`config.mk`:
```
export PLATFORM = asap7
export DESIGN_NAME = clk_edge_meter
export DESIGN_NICKNAME = d
export VERILOG_FILES = /design/src/rtl/clk_meter_pkg.sv /design/src/rtl/sync_edge_det.sv /design/src/rtl/clk_edge_meter.sv
export SDC_FILE = /design/constraint.sdc
export NUM_CORES = 1
export LEC_CHECK = 0
export BUFFER_PORTS_ARGS = -buffer_cell BUFx2_ASAP7_75t_R
export CAP_MARGIN = 30
export CORE_ASPECT_RATIO = 1.2
export CORE_MARGIN = 2
export CORE_UTILIZATION = 55
export CORNER = BC
export DETAILED_ROUTE_END_ITERATION = 12
export PLACE_DENSITY = 0.75
export SYNTH_ARGS = -nofsm -noshare
export SYNTH_HDL_FRONTEND = slang
export SYNTH_SLANG_ARGS = --single-unit
export TNS_END_PERCENT = 1
```
`constraint.sdc`:
```
# times in ps, capacitances in fF
create_clock -name clk_in -period 990 [get_ports clk_in]
set_clock_uncertainty 10 [all_clocks]
set_input_delay 99 -clock clk_in [delete_from_list [all_inputs] [get_ports clk_in]]
set_output_delay 99 -clock clk_in [all_outputs]
set_load 3 [all_outputs]
```
`src/rtl/clk_meter_pkg.sv`:
```
// Shared types and defaults for the slow-clock edge meter.
// Optional duty check in clk_edge_meter is enabled by CLK_EDGE_METER_DUTY_CHECK_EN.
package clk_meter_pkg;

    localparam int unsigned CNT_W_DEFAULT = 32;

    typedef enum logic [1:0] {
        UNLOCKED  = 2'd0,
        ACQUIRING = 2'd1,
        LOCKED    = 2'd2
    } lock_state_e;

endpackage

```
`src/rtl/sync_edge_det.sv`:
```
// Synchroniser for an asynchronous slow clock, with registered rise/fall strobes.
// The *_det_o outputs lead the strobes by one cycle so the owner can register results alongside them.
module sync_edge_det #(
    parameter int unsigned SYNC_STAGES = 2
) (
    input  logic clk_i,
    input  logic rst_i,
    input  logic sig_i,
    output logic rise_det_o,
    output logic fall_det_o,
    output logic rise_pulse_o,
    output logic fall_pulse_o
);

    localparam int unsigned ARM_CYCLES = SYNC_STAGES + 1;
    localparam int unsigned ARM_W      = $clog2(ARM_CYCLES + 1);

    logic [SYNC_STAGES-1:0] sync_q;
    logic [SYNC_STAGES-1:0] sync_d;
    logic                   prev_q;
    logic [ARM_W-1:0]       arm_cnt_q;
    logic                   armed;
    logic                   sync_out;
    logic                   rise_q;
    logic                   fall_q;

    assign sync_d   = {sync_q[SYNC_STAGES-2:0], sig_i};
    assign sync_out = sync_q[SYNC_STAGES-1];

    // Held off until the chain and prev have both seen the live input, so a
    // level that was already high at reset release is not reported as a rise.
    assign armed      = (arm_cnt_q == ARM_W'(ARM_CYCLES));
    assign rise_det_o = armed &  sync_out & ~prev_q;
    assign fall_det_o = armed & ~sync_out &  prev_q;

    always_ff @(posedge clk_i) begin
        // NOTE: non-blocking assignments let every flop sample the pre-edge
        // value of its neighbour, which is what makes the chain a shift register.
        if (rst_i) begin
            sync_q    <= '0;
            prev_q    <= 1'b0;
            arm_cnt_q <= '0;
            rise_q    <= 1'b0;
            fall_q    <= 1'b0;
        end else begin
            sync_q <= sync_d;
            prev_q <= sync_out;
            if (!armed) begin
                arm_cnt_q <= arm_cnt_q + ARM_W'(1);
            end
            rise_q <= rise_det_o;
            fall_q <= fall_det_o;
        end
    end

    assign rise_pulse_o = rise_q;
    assign fall_pulse_o = fall_q;

endmodule

```
`src/rtl/clk_edge_meter.sv`:
```
// Measures half-period, period, lock and timeout of a slow clock seen from clk_in.
// Define CLK_EDGE_METER_DUTY_CHECK_EN to build the high/low balance check behind duty_err.
module clk_edge_meter
    import clk_meter_pkg::*;
#(
    parameter int unsigned SYNC_STAGES = 2,
    parameter int unsigned CNT_W       = CNT_W_DEFAULT,
    parameter int unsigned TIMEOUT     = 1_000_000,
    parameter int unsigned LOCK_TOL    = 2,
    parameter int unsigned LOCK_COUNT  = 4
) (
    input  logic             clk_in,
    input  logic             rst,
    input  logic             div_clk_in,
    output logic             rise_pulse,
    output logic             fall_pulse,
    output logic [CNT_W-1:0] half_period,
    output logic [CNT_W-1:0] period,
    output logic             period_valid,
    output logic             locked,
    output logic             timeout,
    output logic             duty_err
);

    localparam logic [CNT_W-1:0] TIMEOUT_C  = CNT_W'(TIMEOUT);
    localparam logic [CNT_W-1:0] LOCK_TOL_C = CNT_W'(LOCK_TOL);
    localparam int unsigned      MATCH_W    = $clog2(LOCK_COUNT + 1);
    localparam logic [MATCH_W-1:0] LOCK_COUNT_C = MATCH_W'(LOCK_COUNT);

    function automatic logic [CNT_W-1:0] abs_diff(input logic [CNT_W-1:0] a,
                                                  input logic [CNT_W-1:0] b);
        return (a >= b) ? (a - b) : (b - a);
    endfunction

    logic rise_det;
    logic fall_det;
    logic any_edge;

    sync_edge_det #(
        .SYNC_STAGES (SYNC_STAGES)
    ) u_sync_edge_det (
        .clk_i        (clk_in),
        .rst_i        (rst),
        .sig_i        (div_clk_in),
        .rise_det_o   (rise_det),
        .fall_det_o   (fall_det),
        .rise_pulse_o (rise_pulse),
        .fall_pulse_o (fall_pulse)
    );

    assign any_edge = rise_det | fall_det;

    logic [CNT_W-1:0]   edge_cnt_q,     edge_cnt_d;
    logic               have_edge_q,    have_edge_d;
    logic [CNT_W-1:0]   high_time_q,    high_time_d;
    logic               high_valid_q,   high_valid_d;
    logic [CNT_W-1:0]   low_time_q,     low_time_d;
    logic               low_valid_q,    low_valid_d;
    logic [CNT_W-1:0]   half_period_q,  half_period_d;
    logic [CNT_W-1:0]   period_q,       period_d;
    logic               period_valid_q, period_valid_d;
    logic               timeout_q,      timeout_d;
    lock_state_e        state_q,        state_d;
    logic [MATCH_W-1:0] match_q,        match_d;
    logic               locked_q,       locked_d;

    logic [CNT_W-1:0] cnt_inc;
    logic             hit_timeout;
    logic [CNT_W:0]   period_sum;
    logic [CNT_W-1:0] period_sat;
    logic [CNT_W-1:0] ref_time;
    logic             ref_valid;
    logic             cmp_valid;
    logic             cmp_ok;

    assign cnt_inc     = (edge_cnt_q >= TIMEOUT_C) ? TIMEOUT_C : edge_cnt_q + CNT_W'(1);
    assign hit_timeout = ~any_edge & (cnt_inc == TIMEOUT_C);

    // The edge being measured completes the low half, so it joins the stored high half.
    assign period_sum = {1'b0, high_time_q} + {1'b0, edge_cnt_q};
    assign period_sat = period_sum[CNT_W] ? '1 : period_sum[CNT_W-1:0];

    assign ref_time  = rise_det ? low_time_q  : high_time_q;
    assign ref_valid = rise_det ? low_valid_q : high_valid_q;
    assign cmp_valid = any_edge & have_edge_q & ref_valid;
    assign cmp_ok    = (abs_diff(edge_cnt_q, ref_time) <= LOCK_TOL_C);

    always_comb begin
        // NOTE: every _d takes its hold value first, so no path through the
        // branches below can leave a signal unassigned and infer a latch.
        edge_cnt_d     = cnt_inc;
        have_edge_d    = have_edge_q;
        high_time_d    = high_time_q;
        high_valid_d   = high_valid_q;
        low_time_d     = low_time_q;
        low_valid_d    = low_valid_q;
        half_period_d  = half_period_q;
        period_d       = period_q;
        period_valid_d = period_valid_q;
        timeout_d      = timeout_q;

        if (any_edge) begin
            edge_cnt_d = CNT_W'(1);
            timeout_d  = 1'b0;
            if (!have_edge_q) begin
                have_edge_d = 1'b1;
            end else begin
                half_period_d = edge_cnt_q;
                if (fall_det) begin
                    high_time_d  = edge_cnt_q;
                    high_valid_d = 1'b1;
                end else begin
                    low_time_d  = edge_cnt_q;
                    low_valid_d = 1'b1;
                    if (high_valid_q) begin
                        period_d       = period_sat;
                        period_valid_d = 1'b1;
                    end
                end
            end
        end else if (hit_timeout) begin
            timeout_d      = 1'b1;
            have_edge_d    = 1'b0;
            high_valid_d   = 1'b0;
            low_valid_d    = 1'b0;
            period_valid_d = 1'b0;
        end
    end

    always_comb begin
        state_d = state_q;
        match_d = match_q;

        if (hit_timeout) begin
            state_d = UNLOCKED;
            match_d = '0;
        end else if (cmp_valid) begin
            if (!cmp_ok) begin
                state_d = UNLOCKED;
                match_d = '0;
            end else begin
                unique case (state_q)
                    UNLOCKED: begin
                        match_d = MATCH_W'(1);
                        state_d = (match_d >= LOCK_COUNT_C) ? LOCKED : ACQUIRING;
                    end
                    ACQUIRING: begin
                        match_d = match_q + MATCH_W'(1);
                        state_d = (match_d >= LOCK_COUNT_C) ? LOCKED : ACQUIRING;
                    end
                    default: begin
                        state_d = LOCKED;
                    end
                endcase
            end
        end

        locked_d = (state_d == LOCKED);
    end

    always_ff @(posedge clk_in) begin
        if (rst) begin
            edge_cnt_q     <= '0;
            have_edge_q    <= 1'b0;
            high_time_q    <= '0;
            high_valid_q   <= 1'b0;
            low_time_q     <= '0;
            low_valid_q    <= 1'b0;
            half_period_q  <= '0;
            period_q       <= '0;
            period_valid_q <= 1'b0;
            timeout_q      <= 1'b0;
            state_q        <= UNLOCKED;
            match_q        <= '0;
            locked_q       <= 1'b0;
        end else begin
            edge_cnt_q     <= edge_cnt_d;
            have_edge_q    <= have_edge_d;
            high_time_q    <= high_time_d;
            high_valid_q   <= high_valid_d;
            low_time_q     <= low_time_d;
            low_valid_q    <= low_valid_d;
            half_period_q  <= half_period_d;
            period_q       <= period_d;
            period_valid_q <= period_valid_d;
            timeout_q      <= timeout_d;
            state_q        <= state_d;
            match_q        <= match_d;
            locked_q       <= locked_d;
        end
    end

`ifdef CLK_EDGE_METER_DUTY_CHECK_EN
    logic duty_err_q;

    always_ff @(posedge clk_in) begin
        if (rst) begin
            duty_err_q <= 1'b0;
        end else if (hit_timeout) begin
            duty_err_q <= 1'b0;
        end else if (rise_det && have_edge_q && high_valid_q) begin
            duty_err_q <= (abs_diff(high_time_q, edge_cnt_q) > LOCK_TOL_C);
        end
    end

    assign duty_err = duty_err_q;
`else
    assign duty_err = 1'b0;
`endif

    assign half_period  = half_period_q;
    assign period       = period_q;
    assign period_valid = period_valid_q;
    assign locked       = locked_q;
    assign timeout      = timeout_q;

endmodule

```
`asap7_excerpts/config.mk`:
```
# From asap7/config.mk (excerpt)
# The design's config.mk overrides what is set with ?=.
export DONT_USE_CELLS          = *x1p*_ASAP7* *xp*_ASAP7*
export DONT_USE_CELLS          += SDF* ICG*
export IO_PLACER_H             ?= M4
export IO_PLACER_V             ?= M5
export MIN_ROUTING_LAYER       ?= M2
export MIN_CLK_ROUTING_LAYER   ?= M4
export MAX_ROUTING_LAYER       ?= M7
```
`asap7_excerpts/tech.lef`:
```
# From asap7/lef/asap7_tech_1x_201209.lef (excerpt)
LAYER M1
  TYPE ROUTING ;
  DIRECTION VERTICAL ;
  PITCH 0.036 ;
  WIDTH 0.018 ;
END M1
LAYER M2
  TYPE ROUTING ;
  DIRECTION HORIZONTAL ;
  WIDTH 0.018 ;
  PITCH 0.045 0.036 ;
END M2
LAYER M3
  TYPE ROUTING ;
  DIRECTION VERTICAL ;
  PITCH 0.036 ;
  WIDTH 0.018 ;
END M3
LAYER M4
  TYPE ROUTING ;
  DIRECTION HORIZONTAL ;
  PITCH 0.048 ;
  WIDTH 0.024 ;
END M4
LAYER M5
  TYPE ROUTING ;
  DIRECTION VERTICAL ;
  PITCH 0.048 ;
  WIDTH 0.024 ;
END M5
LAYER M6
  TYPE ROUTING ;
  DIRECTION HORIZONTAL ;
  PITCH 0.064 ;
  WIDTH 0.032 ;
END M6
LAYER M7
  TYPE ROUTING ;
  DIRECTION VERTICAL ;
  PITCH 0.064 ;
  WIDTH 0.032 ;
  TYPE ROUTING ;
  DIRECTION VERTICAL ;
END M7
# From asap7/lef/asap7sc7p5t_28_R_1x_220121a.lef (excerpt)
SITE asap7sc7p5t
  CLASS CORE ;
  SIZE 0.054 BY 0.270 ;
END asap7sc7p5t
```
`asap7_excerpts/setRC.tcl`:
```
# From asap7/setRC.tcl (excerpt)
# kohm/um and fF/um, for estimates until the routed wires are extracted.
set_layer_rc -layer M2 -resistance 4.62311E-02 -capacitance 1.84542E-01
set_layer_rc -layer M3 -resistance 3.63251E-02 -capacitance 1.53955E-01
set_layer_rc -layer M4 -resistance 2.03083E-02 -capacitance 1.89434E-01
set_layer_rc -layer M5 -resistance 1.93005E-02 -capacitance 1.71593E-01
set_layer_rc -layer M6 -resistance 1.18619E-02 -capacitance 1.76146E-01
set_layer_rc -layer M7 -resistance 1.25311E-02 -capacitance 1.47030E-01
set_wire_rc -signal -resistance 3.23151E-02 -capacitance 1.73323E-01
set_wire_rc -clock -resistance 5.13971E-02 -capacitance 1.44549E-01
```
`asap7_excerpts/cells.lib`:
```
/* Excerpt of the cell library that the flow read, with its values unchanged. It holds, for a
   selection of cell families, the type with the most instances after synthesis. Some cells of the
   worst setup path after synthesis are included. Some of that path's arcs have their delay table,
   with only the index points near the path's slews and loads. Of an arc's conditions, only those
   that set its delay on the path are kept. The other tables are samples, cut to their first index
   points. All files have the units and conditions of the first. Everything else is left out. */
/* asap7/lib/NLDM/asap7sc7p5t_AO_RVT_FF_nldm_211120.lib.gz */
library (asap7sc7p5t_AO_RVT_FF_nldm_211120) {
  delay_model : table_lookup;
  capacitive_load_unit (1,ff);
  leakage_power_unit : "1pW";
  time_unit : "1ps";
  voltage_unit : "1V";
  nom_temperature : 0;
  nom_voltage : 0.77;
  operating_conditions (PVT_0P77V_0C) {
    process : 1;
    temperature : 0;
    voltage : 0.77;
  }
  lu_table_template (delay_template_7x7_x1) {
    variable_1 : input_net_transition;
    variable_2 : total_output_net_capacitance;
  }
  cell (AOI21x1_ASAP7_75t_R) {
    area : 0.11664;
    pin (Y) {
      direction : output;
      function : "(!A1 * !B) + (!A2 * !B)";
      max_capacitance : 23.04;
      timing () {
        related_pin : "A2";
        timing_sense : negative_unate;
        timing_type : combinational;
        cell_rise (delay_template_7x7_x1) {
          index_1 ("20, 40");
          index_2 ("2.88, 5.76");
          values ( \
            "16.7629, 24.143", \
            "20.4805, 28.7235" \
          );
        }
      }
    }
    pin (A1) {
      direction : input;
      capacitance : 1.23979;
    }
    pin (A2) {
      direction : input;
      capacitance : 1.08977;
    }
    pin (B) {
      direction : input;
      capacitance : 1.24162;
    }
  }
}
/* asap7/lib/NLDM/asap7sc7p5t_INVBUF_RVT_FF_nldm_220122.lib.gz */
library (asap7sc7p5t_INVBUF_RVT_FF_nldm_211120) {
  lu_table_template (delay_template_7x7_x1) {
    variable_1 : input_net_transition;
    variable_2 : total_output_net_capacitance;
  }
  cell (BUFx2_ASAP7_75t_R) {
    area : 0.0729;
    leakage_power () {
      value : 86.9786;
    }
    pin (Y) {
      direction : output;
      function : "A";
      max_capacitance : 92.16;
    }
    pin (A) {
      direction : input;
      capacitance : 0.577042;
    }
  }
  cell (BUFx6f_ASAP7_75t_R) {
    area : 0.1458;
    pin (Y) {
      direction : output;
      function : "A";
      max_capacitance : 184.32;
      timing () {
        related_pin : "A";
        timing_sense : positive_unate;
        timing_type : combinational;
        cell_fall (delay_template_7x7_x1) {
          index_1 ("5, 10, 20, 40");
          index_2 ("5.76, 11.52, 23.04");
          values ( \
            "13.293, 16.0337, 20.8956", \
            "14.9841, 17.745, 22.5971", \
            "18.0847, 20.795, 25.6444", \
            "22.59, 25.426, 30.38" \
          );
        }
      }
    }
    pin (A) {
      direction : input;
      capacitance : 1.33316;
    }
  }
  cell (INVx1_ASAP7_75t_R) {
    area : 0.04374;
    leakage_power () {
      value : 32.6162;
    }
    pin (Y) {
      direction : output;
      function : "!A";
      max_capacitance : 46.08;
    }
    pin (A) {
      direction : input;
      capacitance : 0.683716;
    }
  }
}
/* asap7/lib/NLDM/asap7sc7p5t_OA_RVT_FF_nldm_211120.lib.gz */
library (asap7sc7p5t_OA_RVT_FF_nldm_211120) {
  lu_table_template (delay_template_7x7_x1) {
    variable_1 : input_net_transition;
    variable_2 : total_output_net_capacitance;
  }
  power_lut_template (power_template_7x7_x1) {
    variable_1 : input_transition_time;
    variable_2 : total_output_net_capacitance;
  }
  cell (OA211x2_ASAP7_75t_R) {
    area : 0.11664;
    leakage_power () {
      value : 109.87;
    }
    pin (Y) {
      direction : output;
      function : "(A1 * B * C) + (A2 * B * C)";
      max_capacitance : 92.16;
      timing () {
        related_pin : "C";
        timing_sense : positive_unate;
        timing_type : combinational;
        when : "(A1 * A2 * B)";
        cell_fall (delay_template_7x7_x1) {
          index_1 ("5, 10");
          index_2 ("1.44, 2.88, 5.76");
          values ( \
            "27.1437, 30.0481, 34.6625", \
            "28.6706, 31.5883, 36.2155" \
          );
        }
      }
      internal_power () {
        related_pin : "C";
        when : "(!A1 * A2 * B)";
        rise_power (power_template_7x7_x1) {
          index_1 ("5, 10, 20");
          index_2 ("1.44, 2.88");
          values ( \
            "0.241871, 0.248194", \
            "0.239628, 0.245737", \
            "0.236844, 0.242005" \
          );
        }
      }
    }
    pin (A1) {
      direction : input;
      capacitance : 0.541166;
    }
    pin (A2) {
      direction : input;
      capacitance : 0.570419;
    }
    pin (B) {
      direction : input;
      capacitance : 0.437017;
    }
    pin (C) {
      direction : input;
      capacitance : 0.447261;
    }
  }
}
/* asap7/lib/NLDM/asap7sc7p5t_SIMPLE_RVT_FF_nldm_211120.lib.gz */
library (asap7sc7p5t_SIMPLE_RVT_FF_nldm_250407) {
  lu_table_template (delay_template_7x7) {
    variable_1 : input_net_transition;
    variable_2 : total_output_net_capacitance;
  }
  cell (AND5x2_ASAP7_75t_R) {
    area : 0.2916;
    pin (Y) {
      direction : output;
      function : "(A * B * C * D * E)";
      max_capacitance : 368.64;
      timing () {
        related_pin : "E";
        timing_sense : positive_unate;
        timing_type : combinational;
        cell_rise (delay_template_7x7) {
          index_1 ("5, 10, 20, 40");
          index_2 ("5.76, 11.52, 23.04");
          values ( \
            "35.9003, 44.987, 61.1572", \
            "36.7176, 45.8078, 61.9676", \
            "37.9501, 47.04, 63.2101", \
            "39.7124, 48.8193, 65.0136" \
          );
        }
      }
    }
    pin (A) {
      direction : input;
      capacitance : 1.08663;
    }
    pin (B) {
      direction : input;
      capacitance : 1.0386;
    }
    pin (C) {
      direction : input;
      capacitance : 1.07039;
    }
    pin (D) {
      direction : input;
      capacitance : 1.03709;
    }
    pin (E) {
      direction : input;
      capacitance : 1.02537;
    }
  }
  cell (NAND2x1_ASAP7_75t_R) {
    area : 0.08748;
    cell_leakage_power : 73.0228;
    leakage_power () {
      value : 73.0228;
    }
    pin (Y) {
      direction : output;
      function : "(!A) + (!B)";
      max_capacitance : 46.08;
    }
    pin (A) {
      direction : input;
      capacitance : 1.07898;
    }
    pin (B) {
      direction : input;
      capacitance : 1.08055;
    }
  }
  cell (OR3x1_ASAP7_75t_R) {
    area : 0.08748;
    pin (Y) {
      direction : output;
      function : "(A) + (B) + (C)";
      max_capacitance : 46.08;
      timing () {
        related_pin : "C";
        timing_sense : positive_unate;
        timing_type : combinational;
        cell_fall (delay_template_7x7) {
          index_1 ("5, 10, 20");
          index_2 ("2.88, 5.76");
          values ( \
            "26.5745, 33.9556", \
            "27.4568, 34.8433", \
            "29.1497, 36.5426" \
          );
        }
      }
    }
    pin (A) {
      direction : input;
      capacitance : 0.653695;
    }
    pin (B) {
      direction : input;
      capacitance : 0.613187;
    }
    pin (C) {
      direction : input;
      capacitance : 0.646268;
    }
  }
  cell (XNOR2x2_ASAP7_75t_R) {
    area : 0.16038;
    pin (Y) {
      direction : output;
      function : "(A * B) + (!A * !B)";
      max_capacitance : 92.16;
      timing () {
        related_pin : "B";
        timing_sense : negative_unate;
        timing_type : combinational;
        when : "!A";
        cell_fall (delay_template_7x7) {
          index_1 ("20, 40");
          index_2 ("2.88, 5.76");
          values ( \
            "30.2613, 34.5213", \
            "32.8804, 37.1038" \
          );
        }
      }
    }
    pin (A) {
      direction : input;
      capacitance : 1.08224;
    }
    pin (B) {
      direction : input;
      capacitance : 1.01434;
    }
  }
}
/* asap7/lib/NLDM/asap7sc7p5t_SEQ_RVT_FF_nldm_220123.lib */
library (asap7sc7p5t_SEQ_RVT_FF_nldm_220123) {
  power_lut_template (passive_power_template_7x1) {
    variable_1 : input_transition_time;
  }
  cell (DFFHQNx1_ASAP7_75t_R) {
    area : 0.2916;
    leakage_power () {
      value : 150.698;
    }
    pin (QN) {
      direction : output;
      function : "IQN";
      max_capacitance : 46.08;
    }
    pin (CLK) {
      direction : input;
      capacitance : 0.52201;
      internal_power () {
        when : "(!D * !QN)";
        fall_power (passive_power_template_7x1) {
          index_1 ("5, 10, 20");
          values ( \
            "0.729938, 0.724046, 0.718802" \
          );
        }
      }
    }
    pin (D) {
      direction : input;
      capacitance : 0.62135;
    }
    ff (IQN,IQNN) {
      clocked_on : "CLK";
      next_state : "!D";
    }
  }
}
```
Word-level counts from Yosys, hierarchy flattened
Index checks and enable logic that the tools add are counted.
{ "classes": {"magnitude_cmp": 4, "bitwise_logic": 12, "n_addsub": 6, "eq_ne": 9, "reduce_logical": 12, "mux": 25} }
{ "ops": {"columns": ["op", "n"], "rows": [
  ["32-bit two-way mux", 4],
  ["32-bit subtractor", 2],
  ["32-bit by 32-bit adder with 33-bit output", 1],
  ["32-bit by 1-bit adder with 32-bit output, second input constant", 1],
  ["32-bit by 20-bit equality test with 1-bit output, second input constant", 1],
  ["32-bit by 20-bit greater-or-equal comparator with 1-bit output, second input constant", 1],
  ["32-bit greater-or-equal comparator", 1],
  ["32-bit by 2-bit <= comparator with 1-bit output, second input constant", 1],
  ["1-bit two-way mux", 14],
  ["3-bit AND reduction", 4],
  ["2-bit two-way mux", 4],
  ["4-bit AND reduction", 2],
  ["1-bit bitwise AND", 7],
  ["3-bit case mux with 2 select lines", 1],
  ["2-bit equality test, second input constant", 2],
  ["2-bit by 1-bit inequality test with 1-bit output, second input constant", 2],
  ["2-bit inequality test, second input constant", 2],
  ["1-bit inverter", 4],
  ["2-bit case mux with 2 select lines", 1],
  ["2-bit AND reduction", 2],
  ["2-bit OR reduction", 2],
  ["3-bit by 1-bit adder with 3-bit output, second input constant", 1],
  ["3-bit greater-or-equal comparator, second input constant", 1],
  ["3-bit two-way mux", 1],
  ["other kinds (6)", 6]
]} }
{ "totals": {"wordCells": 87, "register_bits": 178, "output_inout_bits": 70, "in_bits": 3} }

Longest topological paths before layout
{ "depth": {"word_depth": 11, "ltp_mapped": 17, "mapped_depth_nobuf": 16} }

Modules after synthesis
Synthesis repeated with hierarchy kept, for this count alone.
{ "unflattened": {"cells_unflattened": 1179, "area_unflattened_um2": 141.834} }
{ "modules_own_cells": {"columns": ["module", "instances", "seq_area_each_um2", "area_each_um2", "cells_each"], "rows": [
  ["clk_edge_meter", 1, 35.867, 138.146, 1154],
  ["sync_edge_det", 1, 2.041, 3.689, 25]
]} }

Least setup slack after synthesis
Ideal clock, no wire load.
{ "synth_path": {"kind": "reg2reg", "startpoint": "register u_sync_edge_det.arm_cnt_q[0]", "endpoint": "register match_q[1]", "t_required_ps": 964.7, "t_arrival_ps": 423.5, "period_less_slack_ps": 448.8, "n_path_buf": 2, "slack_ps": 541.2, "stages_incl_launch_ff": 16, "cell_sequence": "DFFHQNx1 > OR2x6 > BUFx12f > OR3x1 > AOI21x1 > XNOR2x2 > OR4x1 > AO211x2 > AO21x2 > BUFx6f > OA211x2 > AOI211x1 > AND5x1 > AND5x2 > AND5x2 > AO32x2"} }
{ "synth_via": {"elab_chain_len": 9} }
{ "synth_lines": {"columns": ["item", "line", "source"], "rows": [
  ["start: declaration", "sync_edge_det.sv:21", "logic [ARM_W-1:0] arm_cnt_q;"],
  ["start signal: assignment", "sync_edge_det.sv:49", "arm_cnt_q <= arm_cnt_q + ARM_W'(1);"],
  ["2-bit equality test (*)", "sync_edge_det.sv:32", "assign armed = (arm_cnt_q == ARM_W'(ARM_CYCLES));"],
  ["1-bit bitwise AND (2 in a row)", "sync_edge_det.sv:33", "assign rise_det_o = armed & sync_out & ~prev_q;"],
  ["32-bit two-way mux", "clk_edge_meter.sv:83", "assign ref_time = rise_det ? low_time_q : high_time_q;"],
  ["32-bit subtractor or 32-bit greater-or-equal comparator (tied branches)", "clk_edge_meter.sv:32", "return (a >= b) ? (a - b) : (b - a);"],
  ["32-bit two-way mux", "clk_edge_meter.sv:32", null],
  ["32-bit by 2-bit <= comparator with 1-bit output", "clk_edge_meter.sv:86", "assign cmp_ok = (abs_diff(edge_cnt_q, ref_time) <= LOCK_TOL_C);"],
  ["3-bit by 1-bit inequality test with 1-bit output (no line)", null, null],
  ["2-bit AND reduction (no line)", null, null],
  ["end signal: assignment", "clk_edge_meter.sv:188", "match_q <= match_d;"],
  ["end: declaration", "clk_edge_meter.sv:64", "logic [MATCH_W-1:0] match_q, match_d;"]
]} }
Mark *: on every way between the ends. The rest lies on a longest branch, timed or not.
A chain may end at the register's enable or synchronous reset.

Worst setup path after layout
{ "layout_path": {"startpoint": "register u_sync_edge_det.prev_q", "endpoint": "register match_q[1]"} }
{ "layout_via": {"elab_chain_len": 8} }
{ "layout_lines": {"columns": ["item", "line", "source"], "rows": [
  ["start: declaration", "sync_edge_det.sv:20", "logic prev_q;"],
  ["start signal: assignment", "sync_edge_det.sv:47", "prev_q <= sync_out;"],
  ["1-bit inverter", "sync_edge_det.sv:33", null],
  ["1-bit bitwise AND", "sync_edge_det.sv:33", null],
  ["32-bit two-way mux", "clk_edge_meter.sv:83", null],
  ["32-bit subtractor or 32-bit greater-or-equal comparator (tied branches)", "clk_edge_meter.sv:32", null],
  ["32-bit two-way mux", "clk_edge_meter.sv:32", null],
  ["32-bit by 2-bit <= comparator with 1-bit output", "clk_edge_meter.sv:86", null],
  ["3-bit by 1-bit inequality test with 1-bit output (no line)", null, null],
  ["2-bit AND reduction (no line)", null, null]
]} }
Parallel ways exist; a longest one is shown, timed or not.

The excerpt's cells in the synthesized netlist
{ "synth_cells_by_type": {"columns": ["cell", "n", "total_area_um2"], "rows": [
  ["DFFHQNx1", 130, 37.908],
  ["INVx1", 126, 5.511],
  ["NAND2x1", 107, 9.360],
  ["OA211x2", 87, 10.148],
  ["BUFx2", 85, 6.196],
  ["OR3x1", 75, 6.561],
  ["XNOR2x2", 42, 6.736],
  ["AOI21x1", 33, 3.849],
  ["AND5x2", 2, 0.583],
  ["BUFx6f", 1, 0.146],
  ["types not in the excerpt (41)", 523, 62.519],
  ["all cells", 1211, 149.518]
]} }

Slew, load and delay along the worst setup path after synthesis
Ideal clock, no wire load.
{ "synth_path_start": {"kind": "reg2reg", "launch_clock_arrival_ps": 0.0} }
{ "synth_arcs": {"columns": ["cell", "arc", "edges", "in_slew_ps", "load_cap_fF", "cell_delay_ps"], "rows": [
  ["DFFHQNx1", "CLK->QN", "rise->fall", 0.0, 4.06, 43.7],
  ["OR2x6", "A->Y", "fall->fall", 30.3, 6.98, 28.2],
  ["BUFx12f", "A->Y", "fall->fall", 12.2, 8.95, 15.5],
  ["OR3x1", "C->Y", "fall->fall", 8.2, 3.85, 29.6],
  ["AOI21x1", "A2->Y", "fall->rise", 23.6, 3.70, 19.6],
  ["XNOR2x2", "B->Y", "rise->fall", 28.4, 4.97, 34.4],
  ["OR4x1", "C->Y", "fall->fall", 17.5, 2.68, 34.2],
  ["AO211x2", "B->Y", "fall->fall", 19.8, 2.27, 21.6],
  ["AO21x2", "A1->Y", "fall->fall", 10.0, 4.74, 24.0],
  ["BUFx6f", "A->Y", "fall->fall", 16.1, 6.21, 17.1],
  ["OA211x2", "C->Y", "fall->fall", 8.9, 0.98, 27.4],
  ["AOI211x1", "B->Y", "fall->rise", 10.1, 0.52, 9.7],
  ["AND5x1", "C->Y", "rise->rise", 15.6, 1.54, 32.1],
  ["AND5x2", "E->Y", "rise->rise", 17.0, 3.25, 33.6],
  ["AND5x2", "E->Y", "rise->rise", 17.5, 1.68, 31.2],
  ["AO32x2", "B1->Y", "rise->rise", 13.1, 0.62, 21.6]
]} }
{ "synth_path_end": {"t_arrival_ps": 423.5, "t_required_ps": 964.7, "slack_ps": 541.2} }

==> impl.org <==
** Outcome
- Status :: finished clean

** Clocking
- Number of H-tree levels :: 4
- The number of clock buffers added by TritonCTS is 17.
- The longest clock path from root to sink contains 2 buffers.
- In this run, post-CTS repair resized a total of 0 instances.
- Clock latency of the later-clocked register in the worst-skew pair :: 64 ps
- Cts-stage hold buffer count :: 0
- The tree is rooted in a BUFx4_ASAP7_75t_R.
- For this design, the sink count on the clock tree is between 100 and 150.
- TritonCTS clock tree :: done
- After clock tree synthesis, the clock-pin slew on the worst setup and hold paths is 11 ps.
- Count of buffers added by post-CTS timing repair for setup :: 0

** Critical path
- Data on the critical path is required at its endpoint by about 1000 ps.
- Critical path cell sequence :: INVx1, OR3x1, AOI21x1, XNOR2x2, OR4x1, AO211x2, AO21x2, NAND2x1, OR3x1, AND5x1, AND5x1, AND5x2, AO32x2
- The worst setup path is captured at a register.
- Delay-heaviest family, CP :: simple AND/OR/NAND/NOR gates
- Critical Path Source :: u_sync_edge_det.prev_q
- For this run, the slowest stage of the critical path takes between 90 and 100 ps.
- STA classifies the critical path startpoint as a register.
- Depth of the critical timing path with buffers and inverters included :: 13
- Library cell contributing the largest single delay on the critical path :: DFFHQNx1_ASAP7_75t_R
- Count of buffering cells on the critical path with inverters included :: 1
- R2r setup slk :: ~320 ps
- Endpoint of the worst setup timing path :: match_q[1]
- Of all nets on the critical path, the largest fanout is 25.
- Launching point of the worst reg2reg path :: u_sync_edge_det.prev_q
- For the worst flop-to-flop path, the logic depth is 13.
- Critical register-to-register path endpoint :: match_q[1]
- Worst setup path category :: register to register
- Crit path DAT :: slightly above 700 ps

** Placed design
- In this run the tool buffered the top-level ports with between 50 and 60 buffer cells.
- Placer Congestion :: between 0.6 and 0.7
- Detailed placement HPWL :: ~2500 um

** Logic synthesis
- Cell type contributing the most total cell area after synthesis :: DFFHQNx1_ASAP7_75t_R
- In the synthesized netlist the dominant register cell turns out to be DFFHQNx1_ASAP7_75t_R.
- The share of synthesized area in the top cell type comes to 0.254.
- After synthesis, the mean cell area works out to 0.123 um^2.
- Synthesis produced a netlist whose cell count is 1,211.
- After synthesis, the share of flip-flops with an asynchronous set or reset is 0.
- For this run, the number of Yosys warnings is 1.
- Synthesis-stage register bit count :: 130
- Of the synthesized area, sequential elements account for 0.254.
- Largest cells by area after synthesis :: DFFHQNx1_ASAP7_75t_R 25%, OA211x2_ASAP7_75t_R 6.8%, NAND2x1_ASAP7_75t_R 6.3%, XNOR2x2_ASAP7_75t_R 4.5%, OR3x1_ASAP7_75t_R 4.4%
- Post-synthesis instance area :: ~150 um^2
- After synthesis, the netlist uses 51 different library cells.

** Power and ir drop
- Power Dens Cells :: about 3400 nW/um^2
- Peak supply drop :: 1.41 mV
- After layout, the design draws a total of around 0.55 mW.
- P_leak :: 114 nW

** Final layout
- 0 antenna diodes ended up in the layout.
- At the end of the flow, the number of nets in the layout was between 1,000 and 1,500.
- Counting the fill cells in the layout gives ~1,400.
- Compared with the post-synthesis result, the final layout area differs by 5.82%.
- Fraction of final layout cells with drive strength greater than 1 :: 0.382

** Timing
- Timing-limited maximum frequency :: 1.49 GHz
- Measured against its own limit, the worst slew margin works out to 0.511.
- Final setup vio count :: 0
- Setup total negative slack :: 0 ps
- Slew at the pin with the worst max-slew slack :: ~160 ps
- The number of pins exceeding their max-slew limit in the final report came to 0.
- Counting I/O delays and the setup requirement, the final critical path takes 672 ps.
- Share of the clock period used by the worst path after layout :: 0.678
- Final Hold Fails :: 0
- Setup repair after global routing left no endpoint under its margin.

** Die
- The die covers ~420 um^2.
- Core area :: about 270 um^2
- Die width :: 19.1 um
- Effective utilization at floorplan :: 0.561
- In this run the core area contains 66 standard-cell rows.
- In this run the vertical extent of the chip is between 20 and 25 um.
- In this run the count of I/O pins placed on the die edge is between 70 and 80.

** Route
- The count of nets left with antenna violations once routing finished came out at 0.
- Post-DR vias/cell :: between 8 and 9
- For this run, design rule violations remaining after detail routing come to 0.
- After detailed routing, the total wire length is 3280 um.
- Routed via count :: 11,057
- The first TritonRoute pass finished after 4 iterations.
- Mean routed wirelength per cell :: 2.42 um
- Starting DRC count in detailed routing :: 246

** Min path
- Hold Crit Start :: u_sync_edge_det.sync_q[0]
- Class of the most critical hold timing path :: register to register

** Global routing
- The first global-routing pass estimated 5040 um of wire.
- In the global route stage, overall resource usage came out at 0.0916.
- Largest net degree at the start of global routing :: 93
- The total overflow left after global routing is 0.
- Via count of the first global-routing pass :: approximately 9,900

** Job
- The tool flagged a number of max-cap violations equal to 0.
-- sequential cells by signal (all words and copies together), names as in the netlist, 2 cells and up --
name                       flops
high_time_q                   20
low_time_q                    20
match_q                        3
period                        32
edge_cnt_q                    20
half_period                   20
state_q                        2
u_sync_edge_det.sync_q         2
u_sync_edge_det.arm_cnt_q      2
-- cells by family after synthesis --
family | after synthesis | share of synthesized area
XOR/XNOR | 58 | 0.0622
other | 1 | 0.000293
adder cells (fa/ha/maj) | 36 | 0.0326
buffers and inverters | 222 | 0.0871
flip-flops | 130 | 0.254
AO/OA/AOI/OAI | 369 | 0.315
AND/OR/NAND/NOR | 395 | 0.249
-- where the power goes --
group / total, mW / leakage (nW) / switching, mW / internal (mW)
Clock: 0.266 / 6.21 / 0.0849 / 0.181
Combinational: 0.0769 / 86.2 / 0.0422 / 0.0346
Sequential: 0.203 / 21.4 / 0.00319 / 0.199
Total: 0.546 / 114 / 0.130 / 0.415
-- layer usage --
layer / wire length (um) / GRT usage / vias up
M1: - / - / 4271
M2: 1230 / 0.195 / 6099
M7: 0 / 0 / -
M3: 1710 / 0.201 / 607
M6: 0 / 0 / 0
M5: 74 / 0.0196 / 0
M4: 265 / 0.0245 / 80
-- synthesized netlist by cell type (27+ instances only) --
cell                  number
NAND2x1_ASAP7_75t_R      107
AND3x1_ASAP7_75t_R        49
MAJx2_ASAP7_75t_R         34
INVx1_ASAP7_75t_R        126
DFFHQNx1_ASAP7_75t_R     130
AOI21x1_ASAP7_75t_R       33
AND4x1_ASAP7_75t_R        27
BUFx2_ASAP7_75t_R         85
OA21x2_ASAP7_75t_R        57
OAI21x1_ASAP7_75t_R       35
AO21x1_ASAP7_75t_R        58
OR3x1_ASAP7_75t_R         75
OA211x2_ASAP7_75t_R       87
XNOR2x2_ASAP7_75t_R       42
AND2x2_ASAP7_75t_R        44
-- through the flow --
step | std cells | utilization | hold WS (ps) | setup slack (ps) | instance area [um^2]
floorplan | 1223 | - | 22.8 | 541 | 150
global placement | 1320 | 0.566 | 23.3 | 330 | 151
detailed placement | 1322 | 0.568 | 24.9 | 322 | 151
CTS | 1353 | 0.592 | 23.2 | 324 | 158
global route | 1354 | 0.594 | 24.6 | 302 | 158
finish | 1354 | 0.594 | 23.2 | 318 | 158
-- placed cells by master, fill, tap and decap left out, types with 7 or more instances in the layout --
cell type             count
AND3x1_ASAP7_75t_R       49
AND2x2_ASAP7_75t_R       44
MAJx2_ASAP7_75t_R        34
OR4x1_ASAP7_75t_R        14
AND5x1_ASAP7_75t_R        7
BUFx10_ASAP7_75t_R       16
OA21x2_ASAP7_75t_R       57
NAND3x1_ASAP7_75t_R       7
XNOR2x2_ASAP7_75t_R      42
DFFHQNx1_ASAP7_75t_R    130
AO211x2_ASAP7_75t_R      11
OR3x1_ASAP7_75t_R        75
AO221x1_ASAP7_75t_R      11
OAI21x1_ASAP7_75t_R      35
INVx1_ASAP7_75t_R       125
NAND2x1_ASAP7_75t_R     107
OA31x2_ASAP7_75t_R       16
OR2x2_ASAP7_75t_R        24
TIELOx1_ASAP7_75t_R      13
AOI211x1_ASAP7_75t_R     10
AOI21x1_ASAP7_75t_R      33
AO22x1_ASAP7_75t_R       10
AO31x2_ASAP7_75t_R       15
OA211x2_ASAP7_75t_R      87
NOR2x1_ASAP7_75t_R       26
XOR2x2_ASAP7_75t_R       16
AO21x1_ASAP7_75t_R       58
BUFx2_ASAP7_75t_R        60
AOI22x1_ASAP7_75t_R       7
AND4x1_ASAP7_75t_R       27
-- area by class of cell --
cell class                 count  area (um^2)  share of cell area
clock buffer                  29         6.36              0.0402
multi-input combinational    858         98.5               0.623
inverter                     128         5.64              0.0357
sequential                   130         37.9               0.240
clock inverter                 2        0.146            0.000921
tie                           13        0.569             0.00359
timing repair buffer          62         5.21              0.0329
tap                          132         3.85              0.0243
-- worst min-delay path by stage --
stage,to,slack (ps),cells past startpoint
6_report,u_sync_edge_det.sync_q[1],23,1
5_1_grt,u_sync_edge_det.sync_q[1],25,1
4_1_cts,u_sync_edge_det.sync_q[1],23,1
3_5_place_dp,u_sync_edge_det.sync_q[1],25,1
3_3_place_gp,u_sync_edge_det.sync_q[1],23,1
2_1_floorplan,u_sync_edge_det.sync_q[1],23,1
-- worst reg2reg max path, delay by kind of cell, from the launching register on --
kind	cells	stage delay [ps]
and+or+nand+nor	7	303
xor gates and xnor gates	1	39
DFF	1	97
AOI/OAI and AO/OA	4	122
buffers and inverters	1	92
No activity file was read; power rests on OpenSTA's default activity.
